$ cat config.mk
export PLATFORM = ihp-sg13g2
export DESIGN_NAME = wb_regfile
export DESIGN_NICKNAME = d
export VERILOG_FILES = /design/src/rtl/cpu_pkg.sv /design/src/rtl/wb_read_bypass.sv /design/src/rtl/wb_regfile.sv
export SDC_FILE = /design/constraint.sdc
export NUM_CORES = 1
export LEC_CHECK = 0
export BUFFER_PORTS_ARGS = -buffer_cell sg13g2_buf_2
export CORE_MARGIN = 20
export CORE_UTILIZATION = 61
export CTS_BUF_LIST = sg13g2_buf_8
export CTS_CLUSTER_SIZE = 6
export DETAILED_ROUTE_END_ITERATION = 10
export HOLD_SLACK_MARGIN = 0.08
export PLACE_DENSITY_LB_ADDON = 0.2
export SETUP_SLACK_MARGIN = 0.15
export SYNTH_ARGS = -nofsm -noshare
export SYNTH_HDL_FRONTEND = slang
export SYNTH_SLANG_ARGS = --single-unit
export TNS_END_PERCENT = 1
$ cat constraint.sdc
create_clock -name clk -period 1.36 [get_ports clk]
set_input_delay 0.068 -clock clk [delete_from_list [all_inputs] [get_ports clk]]
set_output_delay 0.068 -clock clk [all_outputs]
set_load 0.005 [all_outputs]
$ cat src/rtl/cpu_pkg.sv
// rtl/cpu_pkg.sv - shared widths, types and commit-count helper for the CPU core
package cpu_pkg;

    localparam int DATA_W = 16;
    localparam int ADDR_W = 3;
    localparam int NREGS  = 8;
    localparam int CNT_W  = 16;

    typedef logic [ADDR_W-1:0] reg_idx_t;
    typedef logic [DATA_W-1:0] word_t;

    // A dual write to one index commits a single register, so it counts once.
    function automatic logic [1:0] commit_inc(input logic lo_we, input logic hi_we, input logic same_idx);
        if (lo_we && hi_we && !same_idx)
            return 2'd2;
        else if (lo_we || hi_we)
            return 2'd1;
        else
            return 2'd0;
    endfunction

endpackage

$ cat src/rtl/wb_read_bypass.sv
// rtl/wb_read_bypass.sv - one read port with write-to-read bypass, low port first
module wb_read_bypass
    import cpu_pkg::*;
#(
    parameter int DATA_W = cpu_pkg::DATA_W,
    parameter int ADDR_W = cpu_pkg::ADDR_W
) (
    input  logic [ADDR_W-1:0] rsrc,
    input  logic              lo_we,
    input  logic [ADDR_W-1:0] lo_idx,
    input  logic [DATA_W-1:0] lo_data,
    input  logic              hi_we,
    input  logic [ADDR_W-1:0] hi_idx,
    input  logic [DATA_W-1:0] hi_data,
    input  logic [DATA_W-1:0] reg_data,
    output logic [DATA_W-1:0] rdata
);

    // Same priority as the commit path, so a colliding write reads as it will be stored.
    always_comb begin
        rdata = reg_data;
        if (lo_we && (rsrc == lo_idx))
            rdata = lo_data;
        else if (hi_we && (rsrc == hi_idx))
            rdata = hi_data;
    end

endmodule

$ cat src/rtl/wb_regfile.sv
// rtl/wb_regfile.sv - writeback register file: dual commit, bypassed reads, commit counter
module wb_regfile
    import cpu_pkg::*;
#(
    parameter int DATA_W = cpu_pkg::DATA_W,
    parameter int ADDR_W = cpu_pkg::ADDR_W,
    parameter int NREGS  = cpu_pkg::NREGS
) (
    input  logic              clk,
    input  logic              reset,
    input  logic [ADDR_W-1:0] Rdst1_in,
    input  logic [DATA_W-1:0] Rdst1_val_in,
    input  logic [DATA_W-1:0] Data_in,
    input  logic              memToReg_in,
    input  logic              reglow_write_in,
    input  logic [ADDR_W-1:0] Rdst2_in,
    input  logic [DATA_W-1:0] Rdst2_val_in,
    input  logic              reghigh_write_in,
    input  logic [ADDR_W-1:0] Rsrc1_addr,
    input  logic [ADDR_W-1:0] Rsrc2_addr,
    output logic [DATA_W-1:0] Rsrc1_data,
    output logic [DATA_W-1:0] Rsrc2_data,
    output logic [15:0]       wb_count,
    output logic              collision_err
);

    logic [DATA_W-1:0] regs [NREGS];
    logic [DATA_W-1:0] wd_low;
    logic              same_idx;

    assign wd_low   = memToReg_in ? Data_in : Rdst1_val_in;
    assign same_idx = (Rdst1_in == Rdst2_in);

    // High port is written first so the low port overrides it on a collision.
    always_ff @(posedge clk) begin
        if (reset) begin
            for (int i = 0; i < NREGS; i++)
                regs[i] <= '0;
            wb_count      <= '0;
            collision_err <= 1'b0;
        end else begin
            if (reghigh_write_in)
                regs[Rdst2_in] <= Rdst2_val_in;
            if (reglow_write_in)
                regs[Rdst1_in] <= wd_low;
            wb_count      <= wb_count + {{(CNT_W-2){1'b0}},
                                         commit_inc(reglow_write_in, reghigh_write_in, same_idx)};
            collision_err <= reglow_write_in && reghigh_write_in && same_idx;
        end
    end

    wb_read_bypass #(.DATA_W(DATA_W), .ADDR_W(ADDR_W)) u_rd1 (
        .rsrc     (Rsrc1_addr),
        .lo_we    (reglow_write_in),
        .lo_idx   (Rdst1_in),
        .lo_data  (wd_low),
        .hi_we    (reghigh_write_in),
        .hi_idx   (Rdst2_in),
        .hi_data  (Rdst2_val_in),
        .reg_data (regs[Rsrc1_addr]),
        .rdata    (Rsrc1_data)
    );

    wb_read_bypass #(.DATA_W(DATA_W), .ADDR_W(ADDR_W)) u_rd2 (
        .rsrc     (Rsrc2_addr),
        .lo_we    (reglow_write_in),
        .lo_idx   (Rdst1_in),
        .lo_data  (wd_low),
        .hi_we    (reghigh_write_in),
        .hi_idx   (Rdst2_in),
        .hi_data  (Rdst2_val_in),
        .reg_data (regs[Rsrc2_addr]),
        .rdata    (Rsrc2_data)
    );

endmodule

==> impl_metrics.py, run 1 <==
metrics = {
    "placement": {
        "port_buffers": 113,
        "dpl_cell_area_um2": 22200,
        "dp_hpwl_mm": 36.5,
        "gp_congestion": 0.509,
    },
    "synth": {
        "yosysWarningCount": 1,
        "yosys-mux-area-fraction": 0.138,
        "synth_compound_area_frac": 0.201,
        "syn_inst": 1308,
        "synth.avg_cell_area_um2": 15.2,
        "ys_seq_area_frac": 0.356,
        "synth-simple-area-share": 0.165,
        "synth_comb_area_leader": "compound AO/OA/AOI/OAI gates",
        "synth-seq-cells": 145,
        "synth_area_um2": 19900,
        "synth_xor_area_frac": 0.0160,
        "synth_cell_type_count": 35,
        "synth_ff_type": "dfrbpq_1",
    },
    "timing": {
        "post-route-min-period_ns": 1.27,
        "worstMarginPinSlew_ns": 0.278,
        "fmax_mhz": 791,
        "drv_fanout": 1,
        "skew_ns": 0.00261,
        "timing.final.crit_share": 0.930,
        "relSlewSlack": 0.889,
        "finalHoldViolCount": 0,
        "slew_viol_final": 0,
        "setup_viol_count_final": 0,
        "fin_setup_tns_ns": 0,
        "rsz0062_at_grt": "true",
    },
    "clock_tree": {
        "clk_latency_ns": 0.30,
        "clk_path_buf_depth": 3,
        "cts_tree": "done",
        "cts.htree.levels": 5,
        "cts_made_buffers": 49,
        "cts.clk_slew.worst_paths_ns": 0.03,
        "clock-sinks": 145,
        "cts_root_buf": "buf_8",
    },
    "setup_path": {
        "r2r_setup_slack_ns": 0.15,
        "worstReg2RegEnd": "wb_count[14]",
        "worst_r2r_path_depth": 6,
        "cp.required_ns": 1.29,
        "startpoint_type": "input pin",
        "end_kind": "output port",
        "worst-path-max-fanout": 6,
        "slowest_stage": "mux4_1",
        "slowest_delay_ns": 0.24,
        "critPathKind": "input pin to output port",
        "r2r-start": "wb_count[1]",
        "path_cells": "buf_2, buf_8, buf_4, mux4_1, nor2b_1, a21oi_1, a21oi_1, a21o_1, buf_2",
        "arrival_ns": 1.20,
    },
    "detailed_routing": {
        "drt_wl_total_mm": 47.4,
        "wl_per_cell_um": 27.9,
        "drt_pre_antenna_iters": 5,
        "drcViolationCount": 0,
        "drtIter0Drc": 833,
        "routed-via-count": 10739,
        "viasPerCell": 6.32,
        "ant_nets": 0,
    },
    "cells_and_area": {
        "area_growth_pct": 18.9,
        "fin_area_um2": 23700,
        "final_nets": 1752,
        "fill_cells": 1478,
        "drive_gt1_frac": 0.191,
        "n_antenna_cell": 0,
    },
    "run_status": {
        "violations": "fanout limit",
        "status": "finished, violations left",
    },
    "pwr": {
        "power_density_nw_per_um2": 496,
        "p_leak_nw": 666,
        "ir_drop_uv": 9170,
    },
    "worst_hold_path": {
        "min_from": "Data_in[7]",
        "min_path_cells": 4,
        "hold_path_class": "input pin to flip-flop",
        "min_to": "regs[4][7]",
    },
    "die": {
        "n_tap_cell": 0,
        "io_pins": 114,
        "start_util": 0.622,
        "die-area_um2": 48700,
        "dieWidth_um": 221,
        "coreArea_um2": 32100,
        "die_h_um": 221,
        "rows": 47,
    },
    "job": {
        "maxCapViolCount": 0,
    },
    "global_route": {
        "grt_overflow": 0,
        "antenna_found_initial": 0,
        "grt_max_degree": 17,
        "grt_pass1_vias": 10081,
        "track_usage": 0.129,
        "grt_pass1_wl_mm": 71.8,
    },
}
state kept, by name, summed over array words and instances, names as in the netlist:
register / count
regs: 128
wb_count: 16
collision_err: 1
worst max-delay path, delay by kind of cell:
family	cells	cell delay, ns
simple gates	1	0.07
compound gates	3	0.33
mux	1	0.24
buf+inv	4	0.49
timing repair:
| item | in CTS | in global routing |
|---|---|---|
| endpoints found under the setup margin | 38 | 43 |
| hold buffers | 4 | 0 |
| setup buffers | 0 | 1 |
| pin swaps | 3 | 4 |
| resized for setup | 10 | 27 |
| cloned | 0 | 0 |
| hold endpoints to repair | 9 | 0 |
cell usage in the layout, fill, tap and decap left out, types with 4 or more instances in the layout:
| cell type | count |
|---|---|
| a21oi_1 | 213 |
| buf_2 | 158 |
| buf_1 | 151 |
| inv_1 | 148 |
| tiehi | 145 |
| dfrbpq_1 | 135 |
| nor3_1 | 120 |
| o21ai_1 | 105 |
| nor2_1 | 79 |
| nand2_1 | 74 |
| mux4_1 | 64 |
| buf_8 | 64 |
| a21oi_2 | 54 |
| a21o_1 | 34 |
| nor2b_1 | 31 |
| nor3_2 | 20 |
| xnor2_1 | 17 |
| mux2_1 | 17 |
| buf_4 | 10 |
| dfrbpq_2 | 10 |
| nand4_1 | 7 |
| xor2_1 | 5 |
| nand3_1 | 5 |
| or3_1 | 4 |
| dlygate4sd3_1 | 4 |
where the power goes:
group | total, mW | internal [mW] | switching (mW)
registers | 6.14 | 6.04 | 0.107
clock network | 4.12 | 2.67 | 1.46
logic | 1.49 | 0.710 | 0.782
total | 11.8 | 9.41 | 2.34
per-stage QoR:
stage | worst slack, ns | hold WS (ns) | utilization | cells | power (mW)
3_3_place_gp | 0.0989 | 0.296 | 0.694 | 1631 | 7.58
2_1_floorplan | 0.311 | 0.223 | - | 1452 | 7.17
3_5_place_dp | 0.0558 | 0.301 | 0.694 | 1631 | 7.61
4_1_cts | 0.0954 | 0.133 | 0.736 | 1699 | 11.7
6_report | 0.0950 | 0.159 | 0.739 | 1700 | 11.8
5_1_grt | 0.0407 | 0.134 | 0.739 | 1700 | 12.1
synthesized netlist by cell type (4+ instances only):
library cell	n	share of area
nand3_1	5	0.0023
a21oi_1	234	0.11
buf_1	68	0.025
mux4_1	64	0.12
nor2_1	79	0.029
nor2b_1	34	0.015
mux2_1	17	0.015
a21o_1	34	0.022
xor2_1	5	0.0036
xnor2_1	17	0.012
nand4_1	7	0.0038
or3_1	4	0.0025
nand2_1	74	0.027
nor3_2	20	0.016
dfrbpq_1	145	0.36
a21oi_2	33	0.024
buf_2	48	0.022
o21ai_1	105	0.048
buf_8	19	0.022
nor3_1	120	0.055
inv_1	133	0.036
buf_4	16	0.012
layout make-up:
class                      instances  area [µm²]  area share
tie                              145        1050      0.0444
sequential                       145        7120       0.300
multi-input combinational        875       10500       0.442
clock inverter                    15        81.6     0.00344
clock buffer                      49        1160      0.0488
inverter                         133         724      0.0305
timing repair buffer             338        3090       0.130
worst max path at each step:
stage	depth (start not counted)	to	start
after floorplan	7	wb_count[14]	wb_count[1]
after global placement	9	Rsrc2_data[6]	Rsrc2_addr[0]
after CTS	6	Rsrc2_data[12]	regs[1][12]
final	9	Rsrc1_data[2]	Rsrc1_addr[2]
after global routing	6	Rsrc2_data[7]	regs[5][7]
after detailed placement	9	regs[2][13]	Rdst2_in[1]
metal layers:
metal   wire length, µm  GRT usage  vias up
Metal5               75          0        -
Metal2            24700      0.340     4832
Metal4             3560    0.00447        9
Metal3            19000      0.187      597
Metal1                -          -     5301
logic make-up (layout without fill, tap and decap cells):
group                  after synthesis  in the layout
AO/OA/AOI/OAI                      407            407
XOR/XNOR                            22             22
buffers and inverters              287            535
flip-flops                         145            145
multiplexers                        81             81
other                                1            145
AND/OR/NAND/NOR                    365            365
No activity file was read; power rests on OpenSTA's default activity.
==> run 2, diff against run 1 <==
--- a/config.mk
+++ b/config.mk
@@ -11,8 +11,10 @@
 export CTS_BUF_LIST = sg13g2_buf_8
 export CTS_CLUSTER_SIZE = 6
 export DETAILED_ROUTE_END_ITERATION = 10
+export GPL_TIMING_DRIVEN = 0
 export HOLD_SLACK_MARGIN = 0.08
 export PLACE_DENSITY_LB_ADDON = 0.2
+export REMOVE_ABC_BUFFERS = 1
 export SETUP_SLACK_MARGIN = 0.15
 export SYNTH_ARGS = -nofsm -noshare
 export SYNTH_HDL_FRONTEND = slang
==> impl_metrics.py, run 2 (same netlist as run 1, synthesis figures left out) <==
metrics = {
    "run_status": {
        "status": "finished, violations left",
        "violations": "fanout limit",
    },
    "global_route": {
        "grt_max_degree": 17,
        "antenna_found_initial": 0,
        "grt_overflow": 0,
        "grt_pass1_vias": 10336,
        "track_usage": 0.146,
        "grt_pass1_wl_mm": 79.3,
    },
    "timing": {
        "skew_ns": 0.00393,
        "whs_ns": 0.0981,
        "finalHoldViolCount": 0,
        "timing.final.crit_share": 0.950,
        "post-route-min-period_ns": 1.29,
        "setup_ws_ns": 0.0685,
        "worstMarginPinSlew_ns": 0.307,
        "slew_viol_final": 0,
        "relSlewSlack": 0.878,
        "fin_setup_tns_ns": 0,
        "rsz0062_at_grt": "true",
        "drv_fanout": 1,
        "fmax_mhz": 774,
        "setup_viol_count_final": 0,
    },
    "detailed_routing": {
        "drt_wl_total_mm": 55.3,
        "ant_nets": 0,
        "drcViolationCount": 0,
        "wl_per_cell_um": 32.3,
        "routed-via-count": 11427,
        "drtIter0Drc": 1026,
        "viasPerCell": 6.67,
        "drt_pre_antenna_iters": 5,
    },
    "cells_and_area": {
        "area_growth_pct": 22.1,
        "reg_top3": "regs: 128 flops, wb_count: 16 flops, collision_err: 1 flops",
        "registers.top_by_ff_count": "regs",
        "post-route-util": 0.759,
        "multiInputGateArea_um2": 10400,
        "regArea_um2": 7100,
        "mostFrequentLayoutCell": "a21oi_1",
        "fin_cells": 1714,
        "final_cell_mix": "231 x a21oi_1, 159 x buf_2, 148 x inv_1",
        "n_antenna_cell": 0,
        "fin_area_um2": 24300,
        "fill_cells": 1344,
        "drive_gt1_frac": 0.191,
        "final_nets": 1766,
        "largest_register_ff_count": 128,
    },
    "setup_path": {
        "critPathKind": "input pin to flip-flop",
        "arrival_ns": 1.47,
        "worst-path-max-fanout": 8,
        "startpoint_type": "input pin",
        "end_kind": "flip-flop",
        "cp.required_ns": 1.53,
    },
    "die": {
        "die_h_um": 221,
        "start_util": 0.622,
        "coreArea_um2": 32100,
        "rows": 47,
        "die-area_um2": 48700,
        "dieWidth_um": 221,
        "n_tap_cell": 0,
        "io_pins": 114,
    },
    "placement": {
        "dp_hpwl_mm": 39.7,
        "place_ws_ns": -1.11,
        "dp_cells": 1607,
        "gp_congestion": 0.504,
        "dpl_cell_area_um2": 21700,
        "port_buffers": 113,
    },
    "pwr": {
        "design_power_total_mw": 11.9,
        "ir_drop_uv": 7260,
        "power_density_nw_per_um2": 489,
        "p_leak_nw": 661,
    },
    "clock_tree": {
        "cts.htree.levels": 5,
        "cts_tree": "done",
        "clock-sinks": 145,
        "clk_path_buf_depth": 3,
        "cts.clk_slew.worst_paths_ns": 0.03,
        "clk_latency_ns": 0.31,
        "cts_made_buffers": 49,
        "cts_root_buf": "buf_8",
    },
    "job": {
        "maxCapViolCount": 0,
    },
    "worst_hold_path": {
        "hold_path_class": "input pin to flip-flop",
    },
}
[run 2: cell types whose count changed in the layout (fill, tap and decap cells not counted), moves of 12 or more]
cell           delta
buf_4            +19
dlygate4sd3_1    +12
a21oi_1          +18
a21oi_2          -18
buf_1            -28
[run 2: worst max-delay path, stage by stage]
cell and delay [ns]:
buf_2 0.13, buf_4 0.12, buf_2 0.12, buf_4 0.12, nand2b_2 0.16, nor3_2 0.15, buf_1 0.14, buf_1 0.22
nor3_1 0.07, a21oi_1 0.08, a21oi_1 0.08
[run 2: final timing paths]
path	startpoint	slack, ns	endpoint	depth (start not counted)
worst min-delay path	Data_in[3]	0.1	regs[1][3]	4
worst max register to register	wb_count[0]	0.13	wb_count[14]	6
worst min register to register	wb_count[5]	0.33	wb_count[5]	2
worst max-delay path	reset	0.07	regs[4][13]	11
[run 2: where the power goes]
group	internal [mW]	switching, mW
Sequential	6.03	0.0985
Clock	2.67	1.49
Combinational	0.793	0.827
[run 2: final cells by class]
cell class,instances,area share
multi-input combinational,875,0.427
sequential,145,0.292
timing repair buffer,352,0.157
clock buffer,49,0.0475
tie,145,0.0433
inverter,133,0.0298
clock inverter,15,0.00336
[run 2: metal layers]
layer / GRT usage / share of wire / wire [µm] / vias to the layer above
Metal2: 0.358 / 0.45 / 25100 / 5255
Metal1: - / - / - / 5335
Metal3: 0.225 / 0.43 / 23500 / 806
Metal4: 0.0159 / 0.11 / 6350 / 31
Metal5: 0.00136 / 0.0053 / 293 / -
[run 2: what timing repair did]
item	CTS	global route
gates cloned	0	0
gates resized for setup	139	52
endpoints found under the hold margin	13	0
setup buffers	12	20
pin swaps	5	5
endpoints found under the setup margin	174	160
hold buffers	16	0
==> run 3, diff against run 2 <==
--- a/config.mk
+++ b/config.mk
@@ -8,7 +8,7 @@
 export BUFFER_PORTS_ARGS = -buffer_cell sg13g2_buf_2
 export CORE_MARGIN = 20
 export CORE_UTILIZATION = 61
-export CTS_BUF_LIST = sg13g2_buf_8
+export CTS_BUF_LIST = sg13g2_buf_16
 export CTS_CLUSTER_SIZE = 6
 export DETAILED_ROUTE_END_ITERATION = 10
 export GPL_TIMING_DRIVEN = 0
==> impl_metrics.py, run 3 (same netlist as run 1, synthesis figures left out) <==
metrics = {
    "run_status": {
        "status": "finished, violations left",
        "violations": "fanout limit",
    },
    "global_route": {
        "grt_overflow": 0,
        "grt_pass1_vias": 10478,
        "antenna_found_initial": 0,
        "track_usage": 0.152,
        "grt_max_degree": 17,
        "grt_pass1_wl_mm": 82.2,
    },
    "timing": {
        "worstMarginPinSlew_ns": 0.359,
        "whs_ns": 0.106,
        "post-route-min-period_ns": 1.29,
        "skew_ns": 0.00309,
        "rsz0062_at_grt": "true",
        "relSlewSlack": 0.857,
        "fmax_mhz": 773,
        "setup_viol_count_final": 0,
        "slew_viol_final": 0,
        "finalHoldViolCount": 0,
        "timing.final.crit_share": 0.952,
        "drv_fanout": 1,
    },
    "setup_path": {
        "slowest_stage": "nand2b_2",
        "end_kind": "flip-flop",
        "critPathMostFrequentCell": "buf_4",
        "worst_r2r_path_depth": 6,
        "startpoint_type": "input pin",
        "cp.required_ns": 1.52,
        "worstReg2RegEnd": "wb_count[14]",
        "worst-path-max-fanout": 8,
        "critPathKind": "input pin to flip-flop",
        "r2r_setup_slack_ns": 0.12,
        "path_cells": "buf_4, buf_4, buf_2, buf_4, nand2b_2, nor3_2, buf_2, buf_4, buf_4, nor3_1, a21oi_1, a21oi_1",
        "slowest_delay_ns": 0.18,
        "r2r-start": "wb_count[0]",
        "arrival_ns": 1.45,
    },
    "detailed_routing": {
        "routed-via-count": 11706,
        "ant_nets": 0,
        "drt_pre_antenna_iters": 5,
        "viasPerCell": 6.84,
        "drt_wl_total_mm": 58.4,
        "wl_per_cell_um": 34.1,
        "drtIter0Drc": 1187,
        "drcViolationCount": 0,
    },
    "die": {
        "n_tap_cell": 0,
        "die-area_um2": 48700,
        "start_util": 0.622,
        "die_h_um": 221,
        "dieWidth_um": 221,
        "coreArea_um2": 32100,
        "rows": 47,
        "io_pins": 114,
    },
    "pwr": {
        "pwr-share-comb": 0.109,
        "p_int_mw": 12.1,
        "switching_share": 0.194,
        "p_seq_frac": 0.410,
        "ir_drop_uv": 7620,
        "power_density_nw_per_um2": 590,
        "p_leak_nw": 642,
        "switching_power_mw": 2.91,
        "p_clk_frac": 0.481,
    },
    "cells_and_area": {
        "multiInputGateArea_um2": 10400,
        "reg_top3": "regs: 128 flops, wb_count: 16 flops, collision_err: 1 flops",
        "area_growth_pct": 27.5,
        "final_cell_mix": "231 x a21oi_1, 159 x buf_2, 148 x inv_1",
        "registers.top_by_ff_count": "regs",
        "mostFrequentLayoutCell": "a21oi_1",
        "fill_cells": 1188,
        "n_antenna_cell": 0,
        "drive_gt1_frac": 0.195,
        "fin_area_um2": 25400,
        "final_nets": 1763,
        "largest_register_ff_count": 128,
        "regArea_um2": 7100,
    },
    "clock_tree": {
        "clk_latency_ns": 0.29,
        "cts_root_buf": "buf_16",
        "cts.htree.levels": 5,
        "cts_tree": "done",
        "cts_made_buffers": 49,
        "clock-sinks": 145,
        "cts.clk_slew.worst_paths_ns": 0.02,
        "clk_path_buf_depth": 3,
    },
    "placement": {
        "dpl_cell_area_um2": 21700,
        "dp_hpwl_mm": 39.7,
        "gp_congestion": 0.504,
        "port_buffers": 113,
    },
    "job": {
        "maxCapViolCount": 0,
    },
    "worst_hold_path": {
        "hold_path_class": "input pin to flip-flop",
        "min_path_cells": 4,
        "min_from": "Rdst1_val_in[4]",
        "min_to": "regs[6][4]",
    },
}
==> run 3: cell types whose count changed in the layout (fill, tap and decap cells not counted) <==
cell | before | now
buf_16 | 10 | 59
buf_1 | 123 | 116
dlygate4sd3_1 | 16 | 14
buf_4 | 29 | 34
buf_8 | 64 | 16
==> run 3: repair_timing <==
item	in CTS	in global routing
pin swaps	6	9
setup buffers	10	21
hold endpoints to repair	12	1
hold buffers	12	2
endpoints found under the setup margin	175	165
gates resized for setup	130	72
cloned	0	0
==> run 3: cell type report <==
cell class	count	share of cell area
Sequential cell	145	0.280
Clock buffer	49	0.0875
Timing Repair Buffer	349	0.151
Inverter	133	0.0285
Clock inverter	15	0.00321
Multi-Input combinational cell	875	0.409
Tie cell	145	0.0414
==> run 3: how the worst max path moves through the flow <==
| stage | depth (start not counted) | slack, ns | to | startpoint |
|---|---|---|---|---|
| final | 12 | 0.07 | regs[5][1] | reset |
| after detailed placement | 12 | -1.11 | regs[0][3] | reset |
| after global placement | 4 | -2.35 | regs[0][14] | reset |
| after floorplan | 5 | -0.50 | regs[0][0] | Rdst2_in[0] |
| after global routing | 11 | 0.008 | Rsrc2_data[8] | Rsrc2_addr[1] |
| after CTS | 11 | 0.02 | Rsrc2_data[8] | Rsrc2_addr[2] |
==> run 3: metrics by stage <==
step	worst slack, ns	TNS [ns]	util	power, mW	cells
floorplan	-0.500	-13.26	-	6.89	1298
global placement	-2.35	-289.24	0.632	7.47	1411
detailed placement	-1.11	-100.35	0.676	7.58	1607
CTS	0.0225	0	0.772	14.8	1688
global route	0.00754	0	0.792	15.3	1711
finish	0.0656	0	0.792	15.0	1711
==> run 3: worst max-delay path: cells and delay by family <==
family	cells	cell delay, ns
AO/OA/AOI/OAI	2	0.17
buffers and inverters	7	0.84
AND/OR/NAND/NOR	3	0.37
==> run 3: power by group through the flow <==
stage	logic, mW	clock network (mW)	registers [mW]
2_1_floorplan	0.753	0	6.14
3_3_place_gp	1.31	0	6.16
3_5_place_dp	1.42	0	6.17
4_1_cts	1.52	7.16	6.13
5_1_grt	1.75	7.37	6.15
6_report	1.64	7.21	6.14
==> run 3: metal layers <==
metal	vias up	share of wire	routed length [µm]	GRT usage
Metal5	-	0.0054	318	0.00136
Metal4	25	0.14	8100	0.0164
Metal3	1001	0.41	24200	0.230
Metal2	5332	0.44	25800	0.377
Metal1	5348	-	-	-
